[src/rtl/alu_demo_defs.sv]
// Shared opcode and sequencer-state definitions for the ALU demo.
// Latency: none (definitions only).
// Backpressure: none (definitions only).
package alu_demo_defs;

    // Opcodes understood by the demo ALU, cycled in this order by the sequencer
    localparam logic [2:0] OP_ADD = 3'd0;
    localparam logic [2:0] OP_SUB = 3'd1;
    localparam logic [2:0] OP_AND = 3'd2;
    localparam logic [2:0] OP_OR  = 3'd3;
    localparam logic [2:0] OP_XOR = 3'd4;
    localparam logic [2:0] OP_NOR = 3'd5;
    localparam logic [2:0] OP_SLT = 3'd6;
    localparam logic [2:0] OP_SLL = 3'd7;

    // Step sequencer states
    typedef enum logic [1:0] {
        S_IDLE = 2'd0,
        S_EXEC = 2'd1,
        S_CAPT = 2'd2
    } state_t;

endpackage

[src/rtl/toggle_edge_detect.sv]
// Turns every level change of a registered slow clock into a one-cycle tick.
// Latency: tick is combinational in the cycle the level differs from the stored copy.
// Backpressure: none; the first cycle after reset only primes, so a high level at release is not a tick.
module toggle_edge_detect (
    input  logic clk,
    input  logic rst_n,
    input  logic slow_clk,
    output logic tick
);

    logic slow_q;
    logic primed;

    // Track the previous slow_clk level; arm the detector one cycle after reset
    always_ff @(posedge clk or negedge rst_n) begin
        if (!rst_n) begin
            slow_q <= 1'b0;
            primed <= 1'b0;
        end else begin
            slow_q <= slow_clk;
            primed <= 1'b1;
        end
    end

    assign tick = primed & (slow_clk ^ slow_q);

endmodule

[src/rtl/alu_step_sequencer.sv]
// Steps the demo ALU once per slow-clock toggle (or button press when paused) and latches results for display.
// Latency: request accepted at edge E0, ALU settles through E1, display registers load at E2.
// Backpressure: requests arriving while a step is in flight are dropped, never queued.
module alu_step_sequencer
    import alu_demo_defs::*;
#(
    parameter int DATA_W  = 32,
    parameter int OP_W    = 3,
    parameter int NUM_OPS = 8
) (
    input  logic              clk,
    input  logic              rst_n,
    input  logic              slow_clk,
    input  logic              run,
    input  logic              step_btn,
    input  logic              clear,
    input  logic [DATA_W-1:0] op_a_in,
    input  logic [DATA_W-1:0] op_b_in,
    input  logic [DATA_W-1:0] alu_result,
    input  logic              alu_zero,
    input  logic              alu_of,
    output logic [OP_W-1:0]   alu_op,
    output logic [DATA_W-1:0] alu_a,
    output logic [DATA_W-1:0] alu_b,
    output logic [DATA_W-1:0] disp_result,
    output logic [OP_W-1:0]   disp_op,
    output logic              disp_zero,
    output logic              disp_of,
    output logic [7:0]        step_cnt,
    output logic              busy
);

    localparam logic [OP_W-1:0] LAST_OP = OP_W'(NUM_OPS - 1);

    state_t          state;
    state_t          state_nxt;
    logic            tick;
    logic            req;
    logic            load;
    logic            capt;
    logic [OP_W-1:0] op_idx;

    toggle_edge_detect u_edge (
        .clk      (clk),
        .rst_n    (rst_n),
        .slow_clk (slow_clk),
        .tick     (tick)
    );

    // The button only matters while paused; the slow clock only while running
    assign req  = (tick & run) | (step_btn & ~run);
    assign load = (state == S_IDLE) & req;
    assign capt = (state == S_CAPT);

    // State register
    always_ff @(posedge clk or negedge rst_n) begin
        if (!rst_n) begin
            state <= S_IDLE;
        end else begin
            state <= state_nxt;
        end
    end

    // Next state: IDLE waits for a request, EXEC is a pure settle cycle, CAPT returns to IDLE
    always_comb begin
        state_nxt = state;
        case (state)
            S_IDLE:  if (req) state_nxt = S_EXEC;
            S_EXEC:  state_nxt = S_CAPT;
            S_CAPT:  state_nxt = S_IDLE;
            default: state_nxt = S_IDLE;
        endcase
        if (clear) begin
            state_nxt = S_IDLE;
        end
    end

    // Operand launch on accept, display capture and sequence advance on CAPT; clear wipes everything
    always_ff @(posedge clk or negedge rst_n) begin
        if (!rst_n) begin
            alu_a       <= '0;
            alu_b       <= '0;
            alu_op      <= '0;
            op_idx      <= '0;
            disp_result <= '0;
            disp_op     <= '0;
            disp_zero   <= 1'b0;
            disp_of     <= 1'b0;
            step_cnt    <= '0;
            busy        <= 1'b0;
        end else if (clear) begin
            alu_a       <= '0;
            alu_b       <= '0;
            alu_op      <= '0;
            op_idx      <= '0;
            disp_result <= '0;
            disp_op     <= '0;
            disp_zero   <= 1'b0;
            disp_of     <= 1'b0;
            step_cnt    <= '0;
            busy        <= 1'b0;
        end else begin
            if (load) begin
                alu_a  <= op_a_in;
                alu_b  <= op_b_in;
                alu_op <= op_idx;
                busy   <= 1'b1;
            end
            if (capt) begin
                disp_result <= alu_result;
                disp_zero   <= alu_zero;
                disp_of     <= alu_of;
                disp_op     <= alu_op;
                step_cnt    <= step_cnt + 8'd1;
                op_idx      <= (op_idx == LAST_OP) ? '0 : op_idx + OP_W'(1);
                busy        <= 1'b0;
            end
        end
    end

endmodule

[config.mk]
export PLATFORM = ihp-sg13g2
export DESIGN_NAME = alu_step_sequencer
export DESIGN_NICKNAME = d
export VERILOG_FILES = /design/src/rtl/alu_demo_defs.sv /design/src/rtl/toggle_edge_detect.sv /design/src/rtl/alu_step_sequencer.sv
export SDC_FILE = /design/constraint.sdc
export NUM_CORES = 1
export LEC_CHECK = 0
export ABC_AREA = 1
export ABC_CLOCK_PERIOD_IN_PS = 2300
export CORE_MARGIN = 20
export CORE_UTILIZATION = 55
export CTS_BUF_LIST = sg13g2_buf_4
export CTS_CLUSTER_SIZE = 7
export DETAILED_ROUTE_END_ITERATION = 10
export DONT_BUFFER_PORTS = 1
export HOLD_SLACK_MARGIN = 0.06
export PLACE_DENSITY = 0.83
export SLEW_MARGIN = 20
export SYNTH_ARGS = -nofsm -noshare
export SYNTH_HDL_FRONTEND = slang
export SYNTH_SLANG_ARGS = --single-unit
[constraint.sdc]
create_clock -name clk -period 2.3 [get_ports clk]
set_clock_uncertainty 0.05 [all_clocks]
set_input_delay 0.345 -clock clk [delete_from_list [all_inputs] [get_ports clk]]
set_output_delay 0.345 -clock clk [all_outputs]
set_load 0.02 [all_outputs]
==> metrics.txt, run 1 <==
status finished with violations; failing checks max-fanout violations; Reg clk slew, reported paths 0.04 ns; internal power 3880 µW; CTS tree built; Synth area leaders dfrbpq_1 (62%), nand3_1 (17%), nand2_1 (5.9%); Worst setup SP type flop; number of global-route vias before repair 4,664; WL Metal4 1430 µm; Worst slew margin 80.2%; setup tns final 0 ns; CP max-delay cell nor3_2; Detailed Route Iter0 Violations 286; largest net degree at the start of global routing 121; clock sinks 120; register area share after synthesis 62.2%; CTS root buf buf_4; Routed Metal2 length 12,400 µm; share of cells above drive strength 1 8.07%; Period minus WS final 1.54 ns; Metal3 wire len 11,600 µm; first-pass GRT wire length 37,000 µm; DRT Wirelength 25,400 µm; final-report hold violation count 0; Vias/cell 6.66; Ant. Diodes 0; Fmax 647 MHz; slew of the pin with the lowest slew margin 0.498 ns; grt total ovfl 0; Initial Util 58.1%; max-fanout violation count 2; clock share of power 28.9%; post-synthesis cell count 541; Synth Area per Inst 17.5 µm²; IO Pins 217; top routing layer in use Metal5; die width 171 µm; switch share 18.0%; postcts setup bufs 0; Seq pwr share 64.4%; antenna violations before repair 0; R2R cell count 6; Post-CTS Hold Buffers 100; Tap Cells 0; RSZ-0062 raised after global routing false; clock latency on the worst-skew pair 0.37 ns; R2R setup slack 0.76 ns; post-synth top area cell dfrbpq_1; Yosys reg bits 120; Psw 852 µW; WL/cell 35.3 µm; DP HPWL 16,000 µm; Crit path top cell by count buf_1; worst min-delay path category in -> async; most common cell after layout, fill and taps aside nand3_1; cts bufs inserted 49; Synth cell types 19; Power per Cell Area 399 nW/µm²; Synth Cell Area 9460 µm²; IO buf count 0; Max VDD drop 5.12 mV; Synth Warn # 1; drc violations 0; Resized cells post-CTS 0; Tcrit/Tclk final 67.2%; clk buf depth 3; drt first pass iters 7; Die Span Y 171 µm; critical setup path kind reg -> reg; Max Cap Violations 0; Core ar. 16,300 µm²; Worst Path Arrival 1.73 ns; placed instance area 9440 µm²; CP endpoint kind flop; Area growth, synth to finish 25.3%; R2R Path Start state[1]; r2r endpoint alu_b[12]; Req. time, crit path 2.48 ns; post-route ant nets 0; fillers 612; CP delay by family, top simple AND/OR/NAND/NOR gates; row cnt 33; routability cong. 0.604; die area 29,300 µm²; CP Cell Sequence nor3_2 > buf_2 > buf_1 > buf_1 > nand3_1 > nand2_1; detailed-route via count 4,791; crit path buf inv count 3; Final nets 817; gr usage total 11.5%; commonest non-fill, non-tap cells in the layout nand3_1 (173), dfrbpq_1 (120), dlygate4sd3_1 (101), nand2_1 (77), buf_1 (59); worst stage delay on the critical path 0.28 ns; Comb pwr share 6.6%; post-synth top area share 62.2%; max-slew violations 0; design area 11,900 µm²; H-tree depth 5; Final setup viols 0; Leak Pwr 0.382 µW; Synth Net Count 645; worst-path maximum fanout 8
-- flip-flops by register name, indices dropped and copies added, names as in the netlist --
signal,count
u_edge.slow_q,1
alu_b,32
state,2
busy,1
disp_of,1
disp_result,32
disp_op,3
step_cnt,8
alu_a,32
op_idx,3
alu_op,3
u_edge.primed,1
disp_zero,1
-- power groups by stage --
stage	Sequential, µW	Clock [µW]	Combinational, µW
finish	3050	1370	314
global route	3060	1490	340
floorplan	3050	0	155
CTS	3050	1360	291
global placement	3080	0	170
detailed placement	3080	0	181
-- per-layer routing --
metal,GRT usage (%),vias up
Metal1,-,2251
Metal2,28.9,2298
Metal3,17.7,238
Metal4,0.628,4
Metal5,0,-
-- cell usage after synthesis --
master    instances
a21oi_1           2
buf_4             2
inv_2             2
dfrbpq_1        120
nand3_1         173
nor2_1           16
nand4_1           1
inv_1            47
buf_2            18
nor2b_1           3
buf_1            15
nor3_1           13
nor3_2            2
o21ai_1          39
nand2_1          77
buf_8             7
nand2_2           2
and2_1            1
tiehi             1
-- cells by family after synthesis --
family / count (synthesis) / synth area share [%]
AO/OA/AOI/OAI: 41 / 3.93
buffers and inverters: 91 / 7.79
flip-flops: 120 / 62.2
other: 1 / 0.0767
AND/OR/NAND/NOR: 288 / 26.1
-- cell type report --
| class | count | area, µm² | share of cell area [%] |
|---|---|---|---|
| clock inverters | 8 | 43.5 | 0.367 |
| repair buffers | 163 | 2100 | 17.8 |
| clock buffers | 49 | 711 | 6.00 |
| tie cells | 1 | 7.26 | 0.0612 |
| flip-flops and latches | 120 | 5880 | 49.6 |
| multi-input cells | 329 | 2840 | 23.9 |
| inverters | 49 | 270 | 2.28 |
-- how the worst max path moves through the flow --
stage	start	end	cells after the start
detailed placement	slow_clk	alu_a[29]	8
CTS	u_edge.slow_q	alu_a[29]	8
global route	state[1]	alu_b[12]	6
finish	state[1]	alu_b[12]	6
floorplan	slow_clk	alu_b[10]	8
global placement	slow_clk	alu_a[28]	7
-- metrics by stage --
stage / total power (µW) / worst slack (ns) / util, % / instances / hold slack, ns
final: 4730 / 0.755 / 72.8 / 719 / 0.0590
after global routing: 4880 / 0.619 / 72.8 / 719 / 0.0770
after CTS: 4710 / 0.862 / 72.6 / 717 / 0.0610
after detailed placement: 3260 / 0.734 / 58.0 / 560 / 0.240
after global placement: 3250 / 0.848 / 58.0 / 560 / 0.228
after floorplan: 3210 / 1.23 / - / 541 / 0.213
Note: power is estimated with default switching activity, not from simulation.
==> run 2: changes to the inputs <==
Settings changed: ABC_CLOCK_PERIOD_IN_PS 2300 to 1500.
Clock period 2.3 ns to 1.5 ns, I/O delays scaled along.
==> run 2 against run 1 <==
Effect of this change:
- the run ends with negative hold slack, max-fanout violations unresolved
- via count grew 3.5%
- utilization grew 0.96 points
- die area is the same
- critical path depth grew 1
- worst hold slack lost 0.16 ns
- clock-buffer cell count is the same
- register-to-register slack lost 0.58 ns
- sequential share of layout area shrank 0.64 points
- sequential power grew 53%
- non-clock buffer count grew 16
- largest cell class unchanged
- highest routed layer unchanged
==> metrics.txt, run 2 (same netlist as run 1, synthesis figures left out) <==
status finished with violations; failing checks negative hold slack, max-fanout violations; clock latency on the worst-skew pair 0.38 ns (about the same); Die Span Y 171 µm (unchanged); Comb pwr share 6.8% (+0.2 points); internal power 5960 µW (+54%); Crit path top cell by count dlygate4sd3_1; Ant. Diodes 0 (unchanged); CP endpoint kind flop; Req. time, crit path 1.72 ns (-0.76 ns); Vias/cell 6.74 (+1.2%); Initial Util 58.1% (unchanged); die width 171 µm (unchanged); Worst setup SP type input port; drc violations 0 (unchanged); IO Pins 217 (unchanged); Area growth, synth to finish 27.0%; drt first pass iters 4 (-3); post-route ant nets 0 (unchanged); most common cell after layout, fill and taps aside nand3_1; Core ar. 16,300 µm² (unchanged); number of global-route vias before repair 4,812 (+3.2%); detailed-route via count 4,957 (+3.5%); fillers 610 (-0.33%); DP HPWL 16,200 µm (+1.3%); Seq pwr share 64.0% (-0.4 points); Max Cap Violations 0 (unchanged); area used by multi-input combinational logic 2840 µm² (unchanged); Detailed Route Iter0 Violations 389 (+36%); clk buf depth 3 (unchanged); row cnt 33 (unchanged); WL/cell 35.7 µm (+1.3%); dpl ws 0.240 ns (-0.494 ns); WL Metal4 1850 µm (+29%); CTS tree built; Tap Cells 0 (unchanged); clock share of power 29.3% (+0.4 points); Power per Cell Area 609 nW/µm² (+53%); Tcrit/Tclk final 97.2%; critical setup path kind in -> reg; clock sinks 120 (unchanged); Fmax 686 MHz; final-report hold violation count 110 (+110); H-tree depth 5 (unchanged); Metal3 wire len 11,700 µm (+0.95%); gr usage total 11.9% (+0.40 points); grt total ovfl 0 (unchanged); setup tns final 0 ns (unchanged); Final nets 833 (+2.0%); worst-path maximum fanout 8 (unchanged); share of cells above drive strength 1 8.44% (+0.37 points); commonest non-fill, non-tap cells in the layout nand3_1 (173), dfrbpq_1 (120), dlygate4sd3_1 (104), nand2_1 (77), buf_1 (68); die area 29,300 µm² (unchanged); Max VDD drop 10.1 mV (+98%); Routed Metal2 length 12,700 µm (+2.9%); routability cong. 0.602 (-0.28%); switch share 18.5% (+0.48 points); cts bufs inserted 49 (unchanged); CTS root buf buf_4; CP Cell Sequence dlygate4sd3_1 > buf_4 > nor3_2 > buf_2 > nand3_1 > dlygate4sd3_1 > nand2_1; max-slew violations 0 (unchanged); worst min-delay path category in -> async; Sequential cell area 5880 µm² (unchanged); CP delay by family, top buffers and inverters; crit path buf inv count 4 (+1); DRT Wirelength 26,300 µm (+3.5%); max-fanout violation count 1 (-1); final core utilization 73.7% (+0.96 points); Worst Hold Slack -0.0975 ns (-0.157 ns); Period minus WS final 1.46 ns; Worst slew margin 91.0% (+11 points); largest net degree at the start of global routing 121 (unchanged); top routing layer in use Metal5; Pwr Total 7310 µW (+55%); IO buf count 0 (unchanged); Leak Pwr 0.371 µW (-2.9%); Final setup viols 0 (unchanged); Worst Path Arrival 1.67 ns (-0.06 ns); worst stage delay on the critical path 0.45 ns (+0.17 ns); biggest regs alu_a: 32 flops, alu_b: 32 flops, disp_result: 32 flops; Final WS setup 0.0419 ns (-0.713 ns); first-pass GRT wire length 38,200 µm (+3.3%); Reg clk slew, reported paths 0.04 ns (about the same); antenna violations before repair 0 (unchanged); Psw 1350 µW (+59%); CP max-delay cell dlygate4sd3_1; slew of the pin with the lowest slew margin 0.226 ns (-0.272 ns)
[run 2: layout make-up]
cell class / count / area share [%]
Clock buffer: 49 / 5.92
Clock inverter: 8 / 0.363
Inverter: 49 / 2.25
Multi-Input combinational cell: 329 / 23.6
Sequential cell: 120 / 49.0
Tie cell: 1 / 0.0604
Timing Repair Buffer: 179 / 18.8
[run 2: power groups by stage]
stage	combinational (µW)	clock (µW)	sequential [µW]
global placement	269	0	4720
global route	530	2310	4690
detailed placement	284	0	4720
floorplan	238	0	4680
CTS	456	2100	4680
finish	494	2140	4680
[run 2: final timing paths]
check	from	to	slack [ns]	depth (start not counted)
setup / recovery	clear	alu_a[0]	0.04	7
hold / removal	rst_n	alu_b[27]	-0.1	0
setup reg to reg	u_edge.slow_q	alu_a[0]	0.18	8
hold reg to reg	op_idx[2]	op_idx[2]	0.25	1
max in group asynchronous	rst_n	alu_a[14]	1.37	0
min in group clk	slow_clk	u_edge.slow_q	0.21	1
[run 2: routing by layer]
layer	track usage (%)	vias up
Metal2	30.3	2363
Metal4	0.911	4
Metal1	-	2277
Metal3	17.9	313
Metal5	0	-
[run 2: worst register-to-register path, stage by stage (launching register included)]
cell and delay [ns]:
dfrbpq_1 0.18, nand2_1 0.05, inv_1 0.06, nor3_2 0.11, nand2_1 0.11, nand2_2 0.09
nand3_1 0.11, dlygate4sd3_1 0.41, nand2_1 0.04
[run 2: what timing repair did]
item | CTS | global route
setup buffers | 0 | 3
hold buffers | 103 | 1
resized for setup | 0 | 2
endpoints found under the setup margin | 0 | 48
endpoints found under the hold margin | 229 | 121
[run 2: through the flow]
stage / cell area, µm² / instances / hold WS, ns
2_1_floorplan: 9460 / 541 / 0.207
3_3_place_gp: 9520 / 570 / 0.208
3_5_place_dp: 9520 / 570 / 0.208
4_1_cts: 12000 / 730 / -0.0712
5_1_grt: 12000 / 735 / -0.115
6_report: 12000 / 735 / -0.0975
==> run 3: changes to the inputs <==
Settings changed: CTS_BUF_LIST sg13g2_buf_4 to sg13g2_buf_16.
==> run 3 against run 2 <==
Effect of this change:
- design area grew 12%
- critical path type is now reg -> reg
- total power grew 58%
- first-iteration DRC count grew 25%
- the run ends with max-fanout violations unresolved
- wire length grew 14%
- die area is the same
- clock power grew to 3.0 times the previous value
- global-route usage grew 1.3 points
- largest power group is now clock
- critical endpoint is now alu_b[24]
- setup slack gained 0.021 ns
- sequential share of layout area shrank 5.3 points
- sequential cell count is the same
- combinational power grew 5.9%
- clock-buffer cell count is the same
==> metrics.txt, run 3 (same netlist as run 1, synthesis figures left out) <==
first-pass GRT wire length 41,900 µm (+9.6%); RSZ-0062 raised after global routing false; Final nets 831 (-0.24%); CTS tree built; Layout Cells excl Fill 733 (-0.27%); share of cells above drive strength 1 8.32% (-0.11 points); Initial Util 58.1% (unchanged); slew of the pin with the lowest slew margin 0.277 ns (+0.0509 ns); WL Metal4 3100 µm (+67%); switch share 17.7% (-0.75 points); grt total ovfl 0 (unchanged); Final WS setup 0.0631 ns (+0.0212 ns); Worst slew margin 89.0% (-2.0 points); design area 13,500 µm² (+12%); worst min-delay path category in -> async; CP endpoint kind flop; die area 29,300 µm² (unchanged); Worst setup SP type flop; drt first pass iters 5 (+1); max-fanout violation count 1 (unchanged); clk buf depth 3 (unchanged); Seq pwr share 40.7% (-23 points); dpl ws 0.240 ns (unchanged); Resized cells post-CTS 0 (unchanged); die width 171 µm (unchanged); number of global-route vias before repair 5,000 (+3.9%); H-tree depth 5 (unchanged); largest net degree at the start of global routing 104 (-14%); worst-path maximum fanout 8 (unchanged); IO buf count 0 (unchanged); max-slew violations 0 (unchanged); most common cell after layout, fill and taps aside nand3_1; DP HPWL 16,200 µm (unchanged); Max VDD drop 10.4 mV (+2.4%); Area growth, synth to finish 42.5%; Tap Cells 0 (unchanged); Metal3 wire len 12,700 µm (+8.9%); Post-CTS Hold Buffers 101 (-1.9%); Max Cap Violations 0 (unchanged); biggest regs alu_a: 32 flops, alu_b: 32 flops, disp_result: 32 flops; routability cong. 0.602 (unchanged); Fmax 696 MHz (+1.5%); critical setup path kind reg -> reg; final-report hold violation count 0 (-100%); Final setup viols 0 (unchanged); Routed Metal2 length 14,000 µm (+10%); placed instance area 9520 µm² (unchanged); IO Pins 217 (unchanged); failing checks max-fanout violations; dpl cells 570 (unchanged); Detailed Route Iter0 Violations 488 (+25%); cts bufs inserted 49 (unchanged); Power per Cell Area 858 nW/µm² (+41%); antenna violations before repair 0 (unchanged); Comb pwr share 4.5% (-2.3 points); clock sinks 120 (unchanged); drc violations 0 (unchanged); status finished with violations; CTS root buf buf_16; clock latency on the worst-skew pair 0.28 ns (-0.10 ns); Period minus WS final 1.44 ns (-0.0212 ns); final core utilization 82.8% (+9.0 points); gr usage total 13.1% (+1.3 points); Req. time, crit path 1.59 ns (-0.13 ns); Reg clk slew, reported paths 0.02 ns (-0.02 ns); Psw 2050 µW (+52%); fillers 480 (-21%); detailed-route via count 5,325 (+7.4%); clock share of power 54.8% (+25 points); commonest non-fill, non-tap cells in the layout nand3_1 (173), dfrbpq_1 (120), dlygate4sd3_1 (102), nand2_1 (77), buf_1 (69); Leak Pwr 0.332 µW (-10%); Ant. Diodes 0 (unchanged); postcts setup bufs 0 (unchanged); internal power 9510 µW (+60%); post-route ant nets 0 (unchanged); WL/cell 41.0 µm (+15%); Core ar. 16,300 µm² (unchanged); Worst Path Arrival 1.53 ns (-0.14 ns); Tcrit/Tclk final 95.8% (-1.4 points); Vias/cell 7.26 (+7.7%); Die Span Y 171 µm (unchanged); setup tns final 0 ns (unchanged); row cnt 33 (unchanged); DRT Wirelength 30,000 µm (+14%)
-- run 3: cell count changes in the layout (fill, tap and decap cells not counted) --
cell,delta
buf_16,+49
buf_1,+1
buf_4,-50
dlygate4sd3_1,-2
-- run 3: worst paths after layout --
| check | from | end | slack (ns) | cells after the start |
|---|---|---|---|---|
| min in group clk | clear | alu_a[1] | 0.14 | 3 |
| max reg2reg | u_edge.slow_q | alu_b[24] | 0.06 | 8 |
| min | rst_n | alu_a[25] | 0.03 | 0 |
| max in group asynchronous | rst_n | alu_b[8] | 0.20 | 4 |
| max | u_edge.slow_q | alu_b[24] | 0.06 | 8 |
| min reg2reg | op_idx[2] | op_idx[2] | 0.24 | 1 |
-- run 3: stage by stage --
stage | total power [µW] | hold slack [ns]
2_1_floorplan | 4920 | 0.207
3_3_place_gp | 4990 | 0.208
3_5_place_dp | 5010 | 0.208
4_1_cts | 11400 | 0.0880
5_1_grt | 11800 | 0.0647
6_report | 11600 | 0.0302
-- run 3: final cells by class --
class / instances / area (µm²) / area share, %
clock buffer: 49 / 2220 / 16.5
tie: 1 / 7.26 / 0.0538
clock inverter: 8 / 43.5 / 0.323
multi-input combinational: 329 / 2840 / 21.0
timing repair buffer: 177 / 2220 / 16.5
inverter: 49 / 270 / 2.01
sequential: 120 / 5880 / 43.6
-- run 3: metal layers --
| layer | up-vias | part of all wire [%] | GRT usage, % |
|---|---|---|---|
| Metal1 | 2287 | - | - |
| Metal2 | 2555 | 47 | 33.8 |
| Metal3 | 444 | 42 | 19.2 |
| Metal4 | 39 | 10 | 1.41 |
| Metal5 | - | 0.58 | 0 |
-- run 3: critical path: stages (launching register included) --
cell and delay (ns):
dfrbpq_1 0.20, nand2_1 0.08, inv_1 0.08, nor3_2 0.06
o21ai_1 0.17, buf_1 0.21, buf_1 0.20, nand3_1 0.16
nand2_1 0.11
-- run 3: power groups by stage --
stage	logic (µW)	clock network, µW	registers [µW]
after floorplan	238	0	4680
after global placement	269	0	4720
after detailed placement	284	0	4720
after CTS	463	6270	4700
after global routing	557	6490	4710
final	523	6330	4700
